--- config.mk ---
export PLATFORM = asap7
export DESIGN_NAME = gf2m_mul_sched_flat
export DESIGN_NICKNAME = d
export VERILOG_FILES = /design/src/rtl/gf2m_sched_pkg.sv /design/src/rtl/gf2m_mul_sched_if.sv /design/src/rtl/gf2m_rr_arb.sv /design/src/rtl/gf2m_mul_sched.sv /design/src/flat_wrapper.sv
export SDC_FILE = /design/constraint.sdc
export NUM_CORES = 1
export LEC_CHECK = 0
export BUFFER_PORTS_ARGS = -buffer_cell BUFx4_ASAP7_75t_R
export CAP_MARGIN = 20
export CORE_AREA = 2 2 31 31.2
export CORNER = TC
export DETAILED_ROUTE_END_ITERATION = 10
export DIE_AREA = 0 0 33 33.2
export RECOVER_POWER = 100
export SLEW_MARGIN = 20
export SYNTH_ARGS = -nofsm -noshare
export SYNTH_HDL_FRONTEND = slang
export SYNTH_SLANG_ARGS = --single-unit
--- constraint.sdc ---
# times in ps, capacitances in fF
create_clock -name clk -period 600 [get_ports clk]
set_input_delay 120 -clock clk [delete_from_list [all_inputs] [get_ports clk]]
set_output_delay 120 -clock clk [all_outputs]
set_load 1 [all_outputs]
--- src/rtl/gf2m_sched_pkg.sv ---
// Shared types and sizing helpers for the GF(2^m) multiplier scheduler.
package gf2m_sched_pkg;

  typedef enum logic [1:0] {
    IDLE,
    ISSUE,
    WAIT,
    RESP
  } sched_state_e;

  // Bit width needed to hold values 0..n-1, never less than one bit.
  function automatic int sched_clog2(input int n);
    return (n > 1) ? $clog2(n) : 1;
  endfunction

endpackage

--- src/rtl/gf2m_mul_sched_if.sv ---
// Requester-side bundle: operand request channel and result response channel.
interface gf2m_mul_sched_if #(
  parameter int WIDTH = 79,
  parameter int N_REQ = 4
);
  logic [N_REQ-1:0]       req_valid;
  logic [N_REQ-1:0]       req_ready;
  logic [N_REQ*WIDTH-1:0] req_a;
  logic [N_REQ*WIDTH-1:0] req_b;
  logic [N_REQ-1:0]       rsp_valid;
  logic [N_REQ-1:0]       rsp_ready;
  logic [WIDTH-1:0]       rsp_c;
  logic                   rsp_err;

  modport master (
    output req_valid, req_a, req_b, rsp_ready,
    input  req_ready, rsp_valid, rsp_c, rsp_err
  );

  modport slave (
    input  req_valid, req_a, req_b, rsp_ready,
    output req_ready, rsp_valid, rsp_c, rsp_err
  );
endinterface

--- src/rtl/gf2m_rr_arb.sv ---
// Combinational round-robin arbiter: first request at or after ptr+1, wrapping.
module gf2m_rr_arb #(
  parameter int N_REQ = 4,
  parameter int IDX_W = 2
) (
  input  logic [N_REQ-1:0] req,
  input  logic [IDX_W-1:0] ptr,
  output logic [N_REQ-1:0] gnt,
  output logic [IDX_W-1:0] idx
);

  int unsigned      cand;
  logic [IDX_W-1:0] cand_idx;

  // NOTE: every output and temporary gets a default first, so no path infers a latch.
  always_comb begin
    gnt      = '0;
    idx      = '0;
    cand     = 0;
    cand_idx = '0;
    for (int k = 1; k <= N_REQ; k++) begin
      cand     = (int'(ptr) + k) % N_REQ;
      cand_idx = IDX_W'(cand);
      if (gnt == '0 && req[cand_idx]) begin
        gnt[cand_idx] = 1'b1;
        idx           = cand_idx;
      end
    end
  end

endmodule

--- src/rtl/gf2m_mul_sched.sv ---
// Shares one digit-serial GF(2^m) multiplier among N_REQ requesters, one operation at a time.
module gf2m_mul_sched
  import gf2m_sched_pkg::*;
#(
  parameter int WIDTH   = 79,
  parameter int N_REQ   = 4,
  parameter int MAX_LAT = 16
) (
  input  logic             clk,
  input  logic             rst_b,
  gf2m_mul_sched_if.slave  bus,
  output logic             mul_start,
  output logic [WIDTH-1:0] mul_op_a,
  output logic [WIDTH-1:0] mul_op_b,
  input  logic             mul_done,
  input  logic [WIDTH-1:0] mul_op_c
);

  localparam int IDX_W = sched_clog2(N_REQ);
  localparam int WD_W  = sched_clog2(MAX_LAT);

  sched_state_e     state_q, state_d;
  logic [IDX_W-1:0] ptr_q, gnt_idx_q, arb_idx;
  logic [N_REQ-1:0] arb_gnt;
  logic [WD_W-1:0]  wd_q;
  logic [WIDTH-1:0] op_a_q, op_b_q, res_q;
  logic             err_q;
  logic             accept, wd_hit, rsp_hs;

  gf2m_rr_arb #(
    .N_REQ (N_REQ),
    .IDX_W (IDX_W)
  ) u_arb (
    .req (bus.req_valid),
    .ptr (ptr_q),
    .gnt (arb_gnt),
    .idx (arb_idx)
  );

  assign accept = (state_q == IDLE) && (bus.req_valid != '0);
  assign rsp_hs = (state_q == RESP) && bus.rsp_ready[gnt_idx_q];
  // WAIT is entered with the counter at 0, so hitting MAX_LAT-2 here lands RESP
  // exactly MAX_LAT cycles after the start pulse.
  assign wd_hit = (wd_q == WD_W'(MAX_LAT - 2));

  always_comb begin
    state_d       = state_q;
    bus.req_ready = '0;
    bus.rsp_valid = '0;
    mul_start     = 1'b0;
    unique case (state_q)
      IDLE: begin
        bus.req_ready = arb_gnt;
        if (accept) state_d = ISSUE;
      end
      ISSUE: begin
        mul_start = 1'b1;
        state_d   = WAIT;
      end
      WAIT: begin
        if (mul_done || wd_hit) state_d = RESP;
      end
      RESP: begin
        bus.rsp_valid[gnt_idx_q] = 1'b1;
        if (rsp_hs) state_d = IDLE;
      end
      default: state_d = IDLE;
    endcase
  end

  assign bus.rsp_c   = (state_q == RESP) ? res_q : '0;
  assign bus.rsp_err = (state_q == RESP) && err_q;
  assign mul_op_a    = op_a_q;
  assign mul_op_b    = op_b_q;

  // NOTE: operand/result registers are reset as well, since they feed outputs that must read 0 out of reset.
  always_ff @(posedge clk or negedge rst_b) begin
    if (!rst_b) begin
      state_q   <= IDLE;
      ptr_q     <= IDX_W'(N_REQ - 1);
      gnt_idx_q <= '0;
      wd_q      <= '0;
      op_a_q    <= '0;
      op_b_q    <= '0;
      res_q     <= '0;
      err_q     <= 1'b0;
    end else begin
      // NOTE: non-blocking assignments throughout, so every register samples pre-edge values.
      state_q <= state_d;
      unique case (state_q)
        IDLE: begin
          if (accept) begin
            op_a_q    <= bus.req_a[arb_idx*WIDTH +: WIDTH];
            op_b_q    <= bus.req_b[arb_idx*WIDTH +: WIDTH];
            gnt_idx_q <= arb_idx;
          end
        end
        ISSUE: wd_q <= '0;
        WAIT: begin
          wd_q <= wd_q + WD_W'(1);
          if (mul_done) begin
            res_q <= mul_op_c;
            err_q <= 1'b0;
          end else if (wd_hit) begin
            res_q <= '0;
            err_q <= 1'b1;
          end
        end
        RESP: begin
          if (rsp_hs) ptr_q <= gnt_idx_q;
        end
        default: ;
      endcase
    end
  end

endmodule

--- src/flat_wrapper.sv ---
// flat-port wrapper written by rule: the top's interface ports become plain ports
module gf2m_mul_sched_flat import gf2m_sched_pkg::*;
#(
  parameter int WIDTH   = 79,
  parameter int N_REQ   = 4,
  parameter int MAX_LAT = 16
)
  (clk, rst_b, mul_start, mul_op_a, mul_op_b, mul_done, mul_op_c, bus_req_valid, bus_req_a, bus_req_b, bus_rsp_ready, bus_req_ready, bus_rsp_valid, bus_rsp_c, bus_rsp_err);
  gf2m_mul_sched_if #(.WIDTH(WIDTH), .N_REQ(N_REQ)) bus_i ();
  input  logic clk;
  input  logic rst_b;
  output logic mul_start;
  output logic [WIDTH-1:0] mul_op_a;
  output logic [WIDTH-1:0] mul_op_b;
  input  logic mul_done;
  input  logic [WIDTH-1:0] mul_op_c;
  input wire logic [$bits(bus_i.req_valid)-1:0] bus_req_valid;
  input wire logic [$bits(bus_i.req_a)-1:0] bus_req_a;
  input wire logic [$bits(bus_i.req_b)-1:0] bus_req_b;
  input wire logic [$bits(bus_i.rsp_ready)-1:0] bus_rsp_ready;
  output wire logic [$bits(bus_i.req_ready)-1:0] bus_req_ready;
  output wire logic [$bits(bus_i.rsp_valid)-1:0] bus_rsp_valid;
  output wire logic [$bits(bus_i.rsp_c)-1:0] bus_rsp_c;
  output wire logic [$bits(bus_i.rsp_err)-1:0] bus_rsp_err;
  assign bus_i.req_valid = bus_req_valid;
  assign bus_i.req_a = bus_req_a;
  assign bus_i.req_b = bus_req_b;
  assign bus_i.rsp_ready = bus_rsp_ready;
  assign bus_req_ready = bus_i.req_ready;
  assign bus_rsp_valid = bus_i.rsp_valid;
  assign bus_rsp_c = bus_i.rsp_c;
  assign bus_rsp_err = bus_i.rsp_err;
  gf2m_mul_sched #(.WIDTH(WIDTH), .N_REQ(N_REQ), .MAX_LAT(MAX_LAT)) u_core (.clk(clk), .rst_b(rst_b), .bus(bus_i), .mul_start(mul_start), .mul_op_a(mul_op_a), .mul_op_b(mul_op_b), .mul_done(mul_done), .mul_op_c(mul_op_c));
endmodule
--- asap7_excerpts/config.mk ---
# From asap7/config.mk (excerpt)
# The design's config.mk overrides what is set with ?=.
export DONT_USE_CELLS          = *x1p*_ASAP7* *xp*_ASAP7*
export DONT_USE_CELLS          += SDF* ICG*
export IO_PLACER_H             ?= M4
export IO_PLACER_V             ?= M5
export PLACE_DENSITY ?= 0.60
export MIN_ROUTING_LAYER       ?= M2
export MIN_CLK_ROUTING_LAYER   ?= M4
export MAX_ROUTING_LAYER       ?= M7
--- asap7_excerpts/tech.lef ---
# From asap7/lef/asap7_tech_1x_201209.lef (excerpt)
LAYER M1
  TYPE ROUTING ;
  DIRECTION VERTICAL ;
  PITCH 0.036 ;
  WIDTH 0.018 ;
END M1
LAYER M2
  TYPE ROUTING ;
  DIRECTION HORIZONTAL ;
  WIDTH 0.018 ;
  PITCH 0.045 0.036 ;
END M2
LAYER M3
  TYPE ROUTING ;
  DIRECTION VERTICAL ;
  PITCH 0.036 ;
  WIDTH 0.018 ;
END M3
LAYER M4
  TYPE ROUTING ;
  DIRECTION HORIZONTAL ;
  PITCH 0.048 ;
  WIDTH 0.024 ;
END M4
LAYER M5
  TYPE ROUTING ;
  DIRECTION VERTICAL ;
  PITCH 0.048 ;
  WIDTH 0.024 ;
END M5
LAYER M6
  TYPE ROUTING ;
  DIRECTION HORIZONTAL ;
  PITCH 0.064 ;
  WIDTH 0.032 ;
END M6
LAYER M7
  TYPE ROUTING ;
  DIRECTION VERTICAL ;
  PITCH 0.064 ;
  WIDTH 0.032 ;
  TYPE ROUTING ;
  DIRECTION VERTICAL ;
END M7
# From asap7/lef/asap7sc7p5t_28_R_1x_220121a.lef (excerpt)
SITE asap7sc7p5t
  CLASS CORE ;
  SIZE 0.054 BY 0.270 ;
END asap7sc7p5t
--- asap7_excerpts/setRC.tcl ---
# From asap7/setRC.tcl (excerpt)
# Resistance in kohm and capacitance in fF, per um of wire. Final timing uses extracted values instead.
set_layer_rc -layer M2 -resistance 4.62311E-02 -capacitance 1.84542E-01
set_layer_rc -layer M3 -resistance 3.63251E-02 -capacitance 1.53955E-01
set_layer_rc -layer M4 -resistance 2.03083E-02 -capacitance 1.89434E-01
set_layer_rc -layer M5 -resistance 1.93005E-02 -capacitance 1.71593E-01
set_layer_rc -layer M6 -resistance 1.18619E-02 -capacitance 1.76146E-01
set_layer_rc -layer M7 -resistance 1.25311E-02 -capacitance 1.47030E-01
set_wire_rc -signal -resistance 3.23151E-02 -capacitance 1.73323E-01
set_wire_rc -clock -resistance 5.13971E-02 -capacitance 1.44549E-01
--- asap7_excerpts/cells.lib ---
/* Excerpt of the cell library that the flow read, with its values unchanged. It holds, for a
   selection of cell families, the type with the most total area after synthesis of the first run.
   Some cells of the worst setup path after synthesis of the first run are included. Some of that
   path's arcs have their delay table, in full. All files have the units and conditions of the
   first. Everything else is left out. */
/* asap7/lib/NLDM/asap7sc7p5t_AO_RVT_TT_nldm_211120.lib.gz */
library (asap7sc7p5t_AO_RVT_TT_nldm_211120) {
  delay_model : table_lookup;
  capacitive_load_unit (1,ff);
  leakage_power_unit : "1pW";
  time_unit : "1ps";
  voltage_unit : "1V";
  nom_temperature : 25;
  nom_voltage : 0.7;
  operating_conditions (PVT_0P7V_25C) {
    process : 1;
    temperature : 25;
    voltage : 0.7;
  }
  lu_table_template (delay_template_7x7_x1) {
    variable_1 : input_net_transition;
    variable_2 : total_output_net_capacitance;
  }
  cell (AO21x1_ASAP7_75t_R) {
    area : 0.08748;
    pin (Y) {
      direction : output;
      function : "(A1 * A2) + (B)";
      timing () {
        related_pin : "A1";
        timing_sense : positive_unate;
        timing_type : combinational;
        cell_fall (delay_template_7x7_x1) {
          index_1 ("5, 10, 20, 40, 80, 160, 320");
          index_2 ("0.72, 1.44, 2.88, 5.76, 11.52, 23.04, 46.08");
          values ( \
            "19.7031, 22.7409, 27.9998, 37.6705, 56.4655, 93.8288, 168.438", \
            "21.1685, 24.2102, 29.479, 39.152, 57.9507, 95.3155, 169.927", \
            "24.4273, 27.4572, 32.7291, 42.4191, 61.2048, 98.5724, 173.187", \
            "29.9196, 33.0527, 38.3962, 48.1216, 66.9248, 104.294, 178.916", \
            "37.4254, 40.6912, 46.1233, 55.9614, 74.99, 112.415, 187.007", \
            "47.9508, 51.4268, 57.055, 66.9553, 86.0345, 123.617, 198.318", \
            "62.997, 66.9094, 72.9047, 83.1086, 101.932, 139.464, 214.216" \
          );
        }
      }
    }
    pin (A1) {
      direction : input;
      capacitance : 0.556025;
    }
    pin (A2) {
      direction : input;
      capacitance : 0.57002;
    }
    pin (B) {
      direction : input;
      capacitance : 0.570737;
    }
  }
  cell (AO221x1_ASAP7_75t_R) {
    area : 0.1458;
    leakage_power () {
      value : 116.07;
    }
    pin (Y) {
      direction : output;
      function : "(A1 * A2) + (B1 * B2) + (C)";
    }
    pin (A1) {
      direction : input;
      capacitance : 0.47191;
    }
    pin (A2) {
      direction : input;
      capacitance : 0.437606;
    }
    pin (B1) {
      direction : input;
      capacitance : 0.517836;
    }
    pin (B2) {
      direction : input;
      capacitance : 0.484954;
    }
    pin (C) {
      direction : input;
      capacitance : 0.481658;
    }
  }
}
/* asap7/lib/NLDM/asap7sc7p5t_INVBUF_RVT_TT_nldm_220122.lib.gz */
library (asap7sc7p5t_INVBUF_RVT_TT_nldm_211120) {
  lu_table_template (delay_template_7x7_x1) {
    variable_1 : input_net_transition;
    variable_2 : total_output_net_capacitance;
  }
  cell (BUFx6f_ASAP7_75t_R) {
    area : 0.1458;
    pin (Y) {
      direction : output;
      function : "A";
      timing () {
        related_pin : "A";
        timing_sense : positive_unate;
        timing_type : combinational;
        cell_fall (delay_template_7x7_x1) {
          index_1 ("5, 10, 20, 40, 80, 160, 320");
          index_2 ("2.88, 5.76, 11.52, 23.04, 46.08, 92.16, 184.32");
          values ( \
            "15.8558, 18.1043, 21.8641, 28.5753, 41.4033, 66.7055, 117.228", \
            "17.6858, 19.9362, 23.7036, 30.4251, 43.2495, 68.5685, 119.083", \
            "21.2604, 23.4789, 27.2467, 33.9522, 46.7578, 72.028, 122.543", \
            "27.2737, 29.6023, 33.501, 40.2615, 53.0502, 78.4474, 128.971", \
            "35.5785, 38.1133, 42.1747, 49.1103, 61.9839, 87.2891, 137.748", \
            "46.8189, 49.6562, 54.0969, 61.3466, 74.2953, 99.6163, 150.213", \
            "62.2754, 65.5446, 70.569, 78.3292, 91.6669, 116.761, 167" \
          );
        }
      }
    }
    pin (A) {
      direction : input;
      capacitance : 1.20287;
    }
  }
}
/* asap7/lib/NLDM/asap7sc7p5t_OA_RVT_TT_nldm_211120.lib.gz */
library (asap7sc7p5t_OA_RVT_TT_nldm_211120) {
  cell (OA211x2_ASAP7_75t_R) {
    area : 0.11664;
    leakage_power () {
      value : 158.446;
    }
    pin (Y) {
      direction : output;
      function : "(A1 * B * C) + (A2 * B * C)";
    }
    pin (A1) {
      direction : input;
      capacitance : 0.488092;
    }
    pin (A2) {
      direction : input;
      capacitance : 0.516908;
    }
    pin (B) {
      direction : input;
      capacitance : 0.393812;
    }
    pin (C) {
      direction : input;
      capacitance : 0.404454;
    }
  }
}
/* asap7/lib/NLDM/asap7sc7p5t_SEQ_RVT_TT_nldm_220123.lib */
library (asap7sc7p5t_SEQ_RVT_TT_nldm_220123) {
  cell (DFFASRHQNx1_ASAP7_75t_R) {
    area : 0.37908;
    leakage_power () {
      value : 288.555;
    }
    pin (QN) {
      direction : output;
      function : "IQN";
    }
    pin (CLK) {
      direction : input;
      capacitance : 0.462899;
    }
    pin (D) {
      direction : input;
      capacitance : 0.561679;
    }
    pin (RESETN) {
      direction : input;
      capacitance : 0.73979;
    }
    pin (SETN) {
      direction : input;
      capacitance : 1.07945;
    }
    ff (IQN,IQNN) {
      clear : "!SETN";
      clocked_on : "CLK";
      next_state : "!D";
      preset : "!RESETN";
    }
  }
}
/* asap7/lib/NLDM/asap7sc7p5t_SIMPLE_RVT_TT_nldm_211120.lib.gz */
library (asap7sc7p5t_SIMPLE_RVT_TT_nldm_211120) {
  lu_table_template (delay_template_7x7_x1) {
    variable_1 : input_net_transition;
    variable_2 : total_output_net_capacitance;
  }
  cell (AND2x2_ASAP7_75t_R) {
    area : 0.08748;
    leakage_power () {
      value : 149.786;
    }
    pin (Y) {
      direction : output;
      function : "(A * B)";
    }
    pin (A) {
      direction : input;
      capacitance : 0.483326;
    }
    pin (B) {
      direction : input;
      capacitance : 0.526322;
    }
  }
  cell (OR2x2_ASAP7_75t_R) {
    area : 0.08748;
    pin (Y) {
      direction : output;
      function : "(A) + (B)";
      timing () {
        related_pin : "A";
        timing_sense : positive_unate;
        timing_type : combinational;
        cell_fall (delay_template_7x7_x1) {
          index_1 ("5, 10, 20, 40, 80, 160, 320");
          index_2 ("1.44, 2.88, 5.76, 11.52, 23.04, 46.08, 92.16");
          values ( \
            "23.2918, 26.7255, 32.4017, 42.4112, 61.4513, 99.0137, 173.956", \
            "24.6665, 28.09, 33.7801, 43.8243, 62.8844, 100.444, 175.38", \
            "27.2694, 30.695, 36.3814, 46.4346, 65.4767, 103.042, 177.969", \
            "31.9169, 35.3714, 41.1203, 51.1075, 70.1353, 107.706, 182.579", \
            "38.7276, 42.3863, 48.3044, 58.5858, 77.6791, 115.239, 190.132", \
            "48.0485, 51.9842, 58.2556, 68.774, 88.0652, 125.72, 200.74", \
            "60.8858, 65.2665, 72.0401, 82.9915, 102.564, 140.017, 214.952" \
          );
        }
      }
    }
    pin (A) {
      direction : input;
      capacitance : 0.506717;
    }
    pin (B) {
      direction : input;
      capacitance : 0.520764;
    }
  }
}
# Use of the excerpt's cells after synthesis of the first run
[synth_cell_usage]
columns = ["cell", "count", "total_area_um2"]
rows = [
  ["DFFASRHQNx1", 248, 94.012],
  ["AND2x2", 397, 34.730],
  ["AO221x1", 160, 23.328],
  ["OA211x2", 164, 19.129],
  ["AO21x1", 169, 14.784],
  ["BUFx6f", 4, 0.583],
  ["OR2x2", 3, 0.262],
  ["types not in the excerpt (23)", 713, 53.494],
  ["total", 1858, 240.322],
]

# Slew, load and delay along the worst setup path after synthesis of the first run
# Ideal clock, no wire load.
[synth_path_start]
path_kind = "input-to-reg"
port_arrival_ps = 120.0
[synth_arcs]
columns = ["cell", "pins", "edges", "input_transition_ps", "fanout", "output_load_fF", "arc_delay_ps"]
rows = [
  ["BUFx6f", "A -> Y", "rise -> rise", 0.0, 9, 7.26, 16.5],
  ["NOR2x2", "B -> Y", "rise -> fall", 14.9, 5, 3.29, 14.0],
  ["AO21x1", "A1 -> Y", "fall -> fall", 16.0, 1, 0.63, 22.7],
  ["BUFx3", "A -> Y", "fall -> fall", 9.4, 9, 4.78, 22.8],
  ["OR2x2", "A -> Y", "fall -> fall", 15.4, 1, 1.20, 25.5],
  ["BUFx6f", "A -> Y", "fall -> fall", 10.4, 6, 5.68, 20.0],
  ["BUFx6f", "A -> Y", "fall -> fall", 11.2, 10, 5.77, 20.3],
  ["BUFx3", "A -> Y", "fall -> fall", 11.3, 10, 5.71, 24.7],
  ["AO21x1", "B -> Y", "fall -> fall", 17.4, 1, 0.52, 23.1],
  ["OA211x2", "A2 -> Y", "fall -> fall", 8.7, 1, 0.56, 30.1],
]
[synth_path_end]
t_arrival_ps = 339.8
required_ps = 591.5
setup_slack_ps = 251.7

==> impl_metrics.tcl, run 1 <==
set metrics [dict create \
    firstDrtPassIters 5 \
    powerDensity_nw_per_um2 9570 \
    cpMaxStageDelayCell "BUFx2" \
    synthTopCellsByArea "DFFASRHQNx1 (39%), AND2x2 (14%), AO221x1 (9.7%), OA211x2 (8.0%), NAND2x1 (6.2%)" \
    die_w_um 33 \
    ys_ff_latch 248 \
    grt-ovfl-total 0 \
    grt_max_degree 87 \
    syn_avg_cell_area_um2 0.129 \
    worstPathArrival_ps 602 \
    start_util_pct 28.7 \
    fmax_mhz 1880 \
    final_cells 3237 \
    dieArea_um2 1100 \
    synth_top_area_cell "DFFASRHQNx1" \
    fill_cells 4325 \
    startpoint_type "flip-flop" \
    cts_hold_buf 0 \
    tightest_slew_ps 454 \
    synth_cell_type_count 30 \
    layout.nets 3682 \
    peakVddDrop_uv 2650 \
    cts_tree "built" \
    place_inst 3208 \
    rsz0062_at_grt "false" \
    port_buffers 968 \
    syn_area_um2 240 \
    yosysWarnings 1 \
    cts_buffers 17 \
    setup_viol 0 \
    ctsResizeCount 0 \
    fin_crit_sh_pct 88.6 \
    rows 107 \
    synth_flop_cell "DFFASRHQNx1" \
    stdcell_area_um2 355 \
    required_ps 671 \
    area.growth.synth_to_final_pct 47.6 \
    cap_violations 1 \
    drcViolationCount 0 \
    crit_fanout 80 \
    slew-limit-headroom_pct -42.0 \
    skew_ps 7.61 \
    hold_path.class "primary input to flip-flop" \
    path_common_cell "AO221x1" \
    placed_area_um2 349 \
    setup_tns_ps 0 \
    path_class "flip-flop to flip-flop" \
    drt-initial-drc-count 806 \
    slew_violations 244 \
    io_pins 969 \
    grt_pass1_vias 22200 \
    cts_root_buf "BUFx8" \
    num_vias 23700 \
    synthArstFlopShare_pct 100 \
    grt_pass1_wl_um 16000 \
    routed_via_density 7.33 \
    antenna-diode-count 0 \
    synth_cells 1858 \
    cts.sink_count 248 \
    core-area_um2 836 \
    violations "max-capacitance violations, max-slew violations" \
    status "finished with violations" \
    hold_viol 0 \
    min_period_ps 531 \
    ctsHtreeMaxLevel 1 \
    grt_use_total_pct 12.3 \
    clkSlewWorstSetupHoldPaths_ps 23 \
    place_hpwl_um 9570 \
    clockBufferDepth 3 \
    chipHeight_um 33.2 \
    crit_chain "INVx1 -> AO221x1 -> AO21x1 -> BUFx2 -> AO221x1 -> OA211x2" \
    postRouteWirelength_um 11900 \
    endpoint_kind "flip-flop" \
    leakagePower_nw 287 \
    yosysTopAreaCellShare_pct 39.1 \
    post-cts-setup-buffer-count 0 \
    antenna_left 0 \
    gp_congestion 0.654 \
    cpPeakStageDelay_ps 140 \
    clk_latency_ps 88 \
    synth-seq-area-share_pct 39.1 \
    drive_above_1_share_pct 54.2 \
    routedWlPerCell_um 3.66 \
]
-- registers in the layout (all words and copies together) (netlist names) --
signal,count
u_core.mul_op_a,79
u_core.err_q,1
u_core.state_q,2
u_core.wd_q,4
u_core.mul_op_b,79
u_core.ptr_q,2
u_core.gnt_idx_q,2
u_core.res_q,79
-- kinds of logic (layout without fill, tap and decap cells) --
logic type                count (synthesis)  after routing  synth area share (%)
AOI/OAI and AO/OA                       587            587                  28.9
xor gates and xnor gates                  1              1                0.0667
buffers and inverters                   426           1290                  10.2
DFF                                     248            248                  39.1
other                                     1            248                0.0182
and+or+nand+nor                         595            595                  21.7
-- synthesized netlist by cell type (all sizes together) (6+ instances only) --
cell type,number
AND2,397
AND3,11
AO21,169
AO22,81
AO221,160
BUF,172
DFFASRHQN,248
INV,254
NAND2,171
NOR2,7
OA21,6
OA211,164
-- report_power, final --
part	switching (mW)	internal, mW	leakage (nW)
registers	0.166	0.865	44.9
clock network	0.193	0.208	9.58
logic	0.881	1.08	232
-- layout by cell type, fill, tap and decap left out, types with 2 or more instances in the layout --
master / instances
AO32x1: 2
AO221x1: 160
NOR2x1: 6
AND2x2: 397
BUFx8: 6
OR2x2: 3
AND4x1: 2
AND3x1: 11
BUFx6f: 5
INVx1: 254
BUFx3: 18
BUFx16f: 14
TIEHIx1: 248
BUFx2: 18
AOI21x1: 2
DFFASRHQNx1: 248
BUFx10: 2
NAND2x1: 170
INVx3: 3
BUFx4: 967
OA211x2: 164
OA21x2: 6
OR3x1: 3
AO22x1: 81
AO21x1: 169
-- routing by layer --
layer | track usage, % | wire length [um]
M7 | 0 | 1
M6 | 0 | 0
M5 | 11.7 | 1970
M4 | 9.10 | 2090
M3 | 19.5 | 4420
M2 | 22.2 | 3380
-- worst paths after layout --
kind	from	end	slack [ps]	cells past startpoint
max	u_core.ptr_q[1]$_DFFE_PN1P_	u_core.mul_op_a[19]$_DFFE_PN0P_	69	6
min	mul_op_c[73]	u_core.res_q[73]$_DFFE_PN0P_	53	2
max reg2reg	u_core.ptr_q[1]$_DFFE_PN1P_	u_core.mul_op_a[19]$_DFFE_PN0P_	69	6
min reg2reg	u_core.res_q[5]$_DFFE_PN0P_	u_core.res_q[5]$_DFFE_PN0P_	70	2
max in group asynchronous	rst_b	u_core.res_q[12]$_DFFE_PN0P_	199	2
min in group asynchronous	rst_b	u_core.mul_op_a[38]$_DFFE_PN0P_	114	1
-- area by class of cell --
class	instances	area, um^2	share of cell area, %
tap	268	7.81	2.20
sequential	248	94.0	26.5
timing repair buffer	1008	103	29.0
multi-input combinational	1183	122	34.3
clock inverter	5	0.452	0.127
clock buffer	23	5.89	1.66
inverter	254	11.1	3.13
tie	248	10.8	3.06
-- stage by stage --
step                worst slack, ps  total power, mW  hold slack, ps  util (%)
floorplan                       252             2.30            68.5         -
global placement                160             2.99            70.0      41.7
detailed placement              157             3.00            70.1      41.7
CTS                            90.2             3.41            38.8      42.5
global route                   46.1             3.53            46.4      42.4
finish                         68.6             3.40            52.6      42.4
-- critical path, delay by kind of cell (launching register included) --
| kind | cells | cell delay, ps |
|---|---|---|
| compound gates | 4 | 225 |
| buf+inv | 2 | 178 |
| flops | 1 | 82 |
No activity file was read; power rests on OpenSTA's default activity.
==> run 2, diff against run 1 <==
--- a/config.mk
+++ b/config.mk
@@ -5,12 +5,14 @@
 export SDC_FILE = /design/constraint.sdc
 export NUM_CORES = 1
 export LEC_CHECK = 0
+export ABC_AREA = 0
 export BUFFER_PORTS_ARGS = -buffer_cell BUFx4_ASAP7_75t_R
 export CAP_MARGIN = 20
-export CORE_AREA = 2 2 31 31.2
+export CORE_AREA = 2 2 30.8 31
 export CORNER = TC
+export CTS_BUF_LIST = BUFx4_ASAP7_75t_R
 export DETAILED_ROUTE_END_ITERATION = 10
-export DIE_AREA = 0 0 33 33.2
+export DIE_AREA = 0 0 32.8 33
 export RECOVER_POWER = 100
 export SLEW_MARGIN = 20
 export SYNTH_ARGS = -nofsm -noshare
==> run 2 against run 1 <==
The flow still finishes with violations (max-capacitance violations, max-slew violations). Power increased by 1.1%. Register-to-register slack improved by 4 ps. Clock skew about the same. Critical endpoint is now bus_rsp_c[1]. Highest routed layer unchanged.
==> impl_metrics.tcl, run 2 (same netlist as run 1, synthesis figures left out) <==
set metrics [dict create \
    cts_hold_buf 0 \
    required_ps 480 \
    fmax_mhz 1880 \
    violations "max-capacitance violations, max-slew violations" \
    peakVddDrop_uv 2970 \
    internal_power_mw 2.17 \
    startpoint_type "flip-flop" \
    status "finished with violations" \
    fin_crit_sh_pct 88.6 \
    crit_chain "NOR2x1 -> BUFx6f -> AND2x2 -> BUFx4" \
    crit_buf_inv 2 \
    cap_violations 1 \
    grt-ovfl-total 0 \
    cpPeakStageDelay_ps 109 \
    dieArea_um2 1080 \
    firstDrtPassIters 5 \
    port_buffers 968 \
    drive_above_1_share_pct 55.0 \
    antenna_left 0 \
    ctsResizeCount 0 \
    cts_root_buf "BUFx4" \
    rows 106 \
    clk_latency_ps 104 \
    wl_m4_um 2300 \
    drt-initial-drc-count 889 \
    hold_path.class "primary input to flip-flop" \
    holdWs_ps 41.8 \
    ctsHtreeMaxLevel 2 \
    p_sw_mw 1.27 \
    cts.sink_count 248 \
    post-cts-setup-buffer-count 0 \
    routedWlPerCell_um 3.69 \
    core-area_um2 822 \
    grt_pass1_vias 22000 \
    final_common_cell "BUFx4" \
    postRouteWirelength_um 12100 \
    p_comb_share_pct 57.8 \
    final_cell_mix "BUFx4 (1,037), AND2x2 (397), INVx1 (254), DFFASRHQNx1 (248), TIEHIx1 (248)" \
    die_w_um 32.8 \
    skew_ps 7.62 \
    num_vias 24400 \
    chipHeight_um 33 \
    slew_violations 421 \
    clkSlewWorstSetupHoldPaths_ps 18 \
    grt_pass1_wl_um 16100 \
    place_inst 3198 \
    worstPathArrival_ps 411 \
    wl_m2_um 3660 \
    cts_buffers 50 \
    area.growth.synth_to_final_pct 48.3 \
    min_period_ps 531 \
    antenna-diode-count 0 \
    p_sw_share_pct 36.9 \
    clkPwrFrac_pct 12.3 \
    io_pins 969 \
    clockBufferDepth 3 \
    final_cells 3286 \
    grt_use_total_pct 12.7 \
    wl_m3_um 4270 \
    slew-limit-headroom_pct -52.1 \
    crit_fanout 83 \
    gp_congestion 0.666 \
    leakagePower_nw 287 \
    cts_tree "built" \
    hold_viol 0 \
    setup_tns_ps 0 \
    rsz0062_at_grt "false" \
    routed_via_density 7.43 \
    layout.nets 3708 \
    grt_max_degree 128 \
    crit_family "flip-flops" \
    endpoint_kind "primary output" \
    drcViolationCount 0 \
    seqPwrFrac_pct 30.0 \
    path_class "flip-flop to primary output" \
    place_hpwl_um 9500 \
    tightest_slew_ps 487 \
    start_util_pct 29.2 \
    setup_viol 0 \
    powerDensity_nw_per_um2 9630 \
    cpMaxStageDelayCell "DFFASRHQNx1" \
]
-- run 2: layout make-up --
class	count	area [um^2]
clock buffers	70	7.14
clock inverters	16	0.948
fillers	4288	466
inverters	254	11.1
multi-input cells	1183	122
flip-flops and latches	248	94.0
well taps	266	7.76
tie cells	248	10.8
repair buffers	1001	103
-- run 2: worst register-to-register path: cells and delay by family (launching register included) --
kind                   cells  stage delay [ps]
AOI/OAI and AO/OA          4              238
DFF                        1               81
buffers and inverters      2              189
-- run 2: layer usage --
metal	vias up	track usage [%]	share of wire, %
M7	-	0	0.0083
M6	22	0	0.058
M5	36	11.0	15
M4	787	10.2	19
M3	2453	19.0	35
M2	12700	24.3	30
M1	8367	-	-
-- run 2: stage by stage --
stage          instance area, um^2  util, %  total power, mW  setup slack [ps]
2_1_floorplan                  251        -             2.30               252
3_3_place_gp                   348     42.4             2.99               145
3_5_place_dp                   348     42.4             3.00               142
4_1_cts                        356     43.4             3.43              86.1
5_1_grt                        357     43.4             3.57              46.3
6_report                       357     43.4             3.43              68.5
-- run 2: final timing paths --
check                                         startpoint                               to  slack [ps]  depth (start not counted)
setup reg to reg             u_core.ptr_q[1]$_DFFE_PN1P_  u_core.mul_op_a[76]$_DFFE_PN0P_          73                          6
setup / recovery           u_core.state_q[1]$_DFFE_PN0P_                     bus_rsp_c[1]          69                          4
max in group asynchronous                          rst_b  u_core.mul_op_a[56]$_DFFE_PN0P_         150                          2
min in group asynchronous                          rst_b  u_core.mul_op_a[45]$_DFFE_PN0P_         102                          1
hold reg to reg             u_core.res_q[24]$_DFFE_PN0P_     u_core.res_q[24]$_DFFE_PN0P_          70                          2
hold / removal                              mul_op_c[51]     u_core.res_q[51]$_DFFE_PN0P_          42                          2
-- run 2: power groups by stage --
stage                     clock, mW  sequential (mW)  combinational [mW]
after global routing          0.449             1.04                2.08
after global placement            0             1.04                1.95
final                         0.421             1.03                1.98
after floorplan                   0             1.00                1.30
after detailed placement          0             1.04                1.96
after CTS                     0.427             1.03                1.97
==> run 3, diff against run 2 <==
--- a/config.mk
+++ b/config.mk
@@ -5,14 +5,15 @@
 export SDC_FILE = /design/constraint.sdc
 export NUM_CORES = 1
 export LEC_CHECK = 0
-export ABC_AREA = 0
+export ABC_AREA = 1
 export BUFFER_PORTS_ARGS = -buffer_cell BUFx4_ASAP7_75t_R
 export CAP_MARGIN = 20
-export CORE_AREA = 2 2 30.8 31
+export CORE_AREA = 2 2 30.9 31.1
 export CORNER = TC
 export CTS_BUF_LIST = BUFx4_ASAP7_75t_R
 export DETAILED_ROUTE_END_ITERATION = 10
-export DIE_AREA = 0 0 32.8 33
+export DIE_AREA = 0 0 32.9 33.1
+export PLACE_DENSITY = 0.65
 export RECOVER_POWER = 100
 export SLEW_MARGIN = 20
 export SYNTH_ARGS = -nofsm -noshare
==> run 3 against run 2 <==
The run ends with max-slew violations unresolved. Hold slack got worse by 0.26 ps. Clock-buffer cell count increased by 1. Cell count increased by 28%. Synthesized area increased by 32%. Flip-flop and latch count unchanged. Worst setup slack got worse by 52 ps. Die area increased by 0.61%. Critical path depth increased by 10. Critical path type unchanged.
==> impl_metrics.tcl, run 3 <==
set metrics [dict create \
    violations "max-slew violations" \
    wl_m4_um 2190 \
    wl_m2_um 3920 \
    synth_flop_cell "DFFASRHQNx1" \
    yosysTopAreaCellShare_pct 29.6 \
    syn_avg_cell_area_um2 0.115 \
    yosysWarnings 1 \
    antenna_left 0 \
    place_hpwl_um 10200 \
    grt-ovfl-total 0 \
    synthXorXnorAreaFrac_pct 0.105 \
    hold_viol 0 \
    area.growth.synth_to_final_pct 36.7 \
    final_cells 4202 \
    regArea_um2 94.0 \
    clockBufferDepth 3 \
    io_pins 969 \
    core-area_um2 833 \
    firstDrtPassIters 4 \
    synth_cells 2759 \
    tightest_slew_ps 407 \
    multi_input_area_um2 169 \
    synth_cell_type_count 33 \
    ff2ff_path_depth 17 \
    post-place-ws_ps 23.2 \
    cts.sink_count 248 \
    num_vias 29000 \
    synth-seq-area-share_pct 29.6 \
    grt_pass1_wl_um 17800 \
    dieArea_um2 1090 \
    endpoint_kind "primary output" \
    drt-initial-drc-count 475 \
    rrSetupSlack_ps 26 \
    final_cell_mix "BUFx4 (1,034), INVx1 (734), AOI21x1 (640), OAI21x1 (327)" \
    antenna-diode-count 0 \
    syn_area_um2 318 \
    drcViolationCount 0 \
    synthArstFlopShare_pct 100 \
    grt_pass1_vias 26200 \
    synthTopCellsByArea "DFFASRHQNx1 (30%), AOI21x1 (23%), OAI21x1 (12%), INVx1 (10%), NOR2x1 (5.0%)" \
    layout.nets 4629 \
    clkSlewWorstSetupHoldPaths_ps 19 \
    final_common_cell "BUFx4" \
    skew_ps 7.76 \
    crit_fanout 6 \
    setup_ws_ps 16.3 \
    cts_tree "built" \
    holdPathEnd "u_core.res_q[9]$_DFFE_PN0P_" \
    hold_path.class "primary input to flip-flop" \
    fin_crit_sh_pct 97.3 \
    slew-limit-headroom_pct -27.2 \
    ys_top_cells_by_count "INVx1 (737), AOI21x1 (640), OAI21x1 (327)" \
    clk_latency_ps 104 \
    drive_above_1_share_pct 32.3 \
    die_w_um 32.9 \
    crit_chain "BUFx10 -> INVx8 -> NAND2x2 -> AOI21x1 -> NOR2x1 -> NAND2x2 -> NOR2x2 -> NAND2x1 -> OAI21x1 -> NOR2x2 -> BUFx6f -> AND3x1 -> OA21x2 -> BUFx6f" \
    ctsHtreeMaxLevel 2 \
    chipHeight_um 33.1 \
    holdWs_ps 41.5 \
    grt_max_degree 117 \
    min_period_ps 584 \
    min_from "mul_op_c[9]" \
    cp-startpoint "u_core.ptr_q[0]$_DFFE_PN1P_" \
    place_inst 4098 \
    startpoint_type "flip-flop" \
    port_buffers 968 \
    synth-compound-area-share_pct 39.2 \
    ys_ff_latch 248 \
    path_class "flip-flop to primary output" \
    cts_buffers 49 \
    cts_root_buf "BUFx4" \
    start_util_pct 38.2 \
    cts_hold_buf 0 \
    cpMaxStageDelayCell "DFFASRHQNx1" \
    wl_m3_um 5030 \
    yosys.cell_count.top_type "INVx1" \
    fmax_mhz 1710 \
    cpPeakStageDelay_ps 71 \
    r2r-end "u_core.mul_op_a[65]$_DFFE_PN0P_" \
    worstPathArrival_ps 464 \
    fill_cells 4801 \
    routedWlPerCell_um 3.02 \
    status "finished with violations" \
    grt_use_total_pct 13.5 \
    r2r-start "u_core.ptr_q[0]$_DFFE_PN1P_" \
    routed_via_density 6.89 \
    gp_congestion 0.636 \
    rows 107 \
    rsz0062_at_grt "true" \
    synth_top_area_cell "DFFASRHQNx1" \
    postRouteWirelength_um 12700 \
    synth_comb_area_leader "compound AO/OA/AOI/OAI gates" \
    cap_violations 0 \
    synth_fa_ha_area_share_pct 0 \
    required_ps 480 \
    hold_depth 2 \
    synth-simple-area-share_pct 13.9 \
    setup_viol 0 \
    slew_violations 124 \
]
-- run 3: metal layers --
| layer | vias up | global-route usage, % |
|---|---|---|
| M7 | - | 0 |
| M6 | 0 | 0 |
| M5 | 2 | 9.52 |
| M4 | 752 | 10.3 |
| M3 | 2275 | 22.6 |
| M2 | 15200 | 25.5 |
| M1 | 10700 | - |
-- run 3: worst max-delay path: cells and delay by family, from the launching register on --
family,cells,cell delay (ps)
flops,1,71
simple gates,7,140
compound gates,3,58
buf+inv,4,86
-- run 3: logic make-up (layout without fill, tap and decap cells) --
group | count (synthesis) | after routing
simple gates | 484 | 484
other cells | 1 | 248
flops | 248 | 248
buf+inv | 961 | 1889
compound gates | 1063 | 1063
xor+xnor | 2 | 2
-- run 3: final cells by class --
| type | count | share of cell area (%) |
|---|---|---|
| inverter | 741 | 7.51 |
| timing repair buffer | 1070 | 25.9 |
| multi-input combinational | 1549 | 38.9 |
| tie | 248 | 2.49 |
| clock inverter | 7 | 0.127 |
| clock buffer | 71 | 1.67 |
| sequential | 248 | 21.6 |
| tap | 268 | 1.80 |
-- run 3: through the flow --
| step | instance area, um^2 | setup TNS, ps | utilization, % |
|---|---|---|---|
| after CTS | 433 | 0 | 51.9 |
| after detailed placement | 423 | 0 | 50.8 |
| final | 435 | 0 | 52.2 |
| after global routing | 435 | -23.3 | 52.2 |
| after global placement | 423 | 0 | 50.8 |
| after floorplan | 329 | 0 | - |
-- run 3: worst max-delay path by stage --
stage,depth (start not counted),endpoint
final,14,bus_req_ready[3]
after global routing,16,bus_req_ready[0]
after CTS,14,bus_req_ready[0]
after detailed placement,15,u_core.mul_op_b[39]$_DFFE_PN0P_
after global placement,14,u_core.mul_op_b[42]$_DFFE_PN0P_
after floorplan,12,bus_req_ready[0]
-- run 3: repair_timing --
| action | 4_1_cts | 5_1_grt |
|---|---|---|
| resized for setup | 2 | 12 |
| endpoints found under the setup margin | 4 | 4 |
| gates cloned | 1 | 0 |
| pin swaps | 8 | 8 |
| setup buffers | 13 | 5 |
Power of run 3 is left out: the tool's default activity adds up to more than one toggle a clock period on the data nets, which glitch-free logic cannot reach.
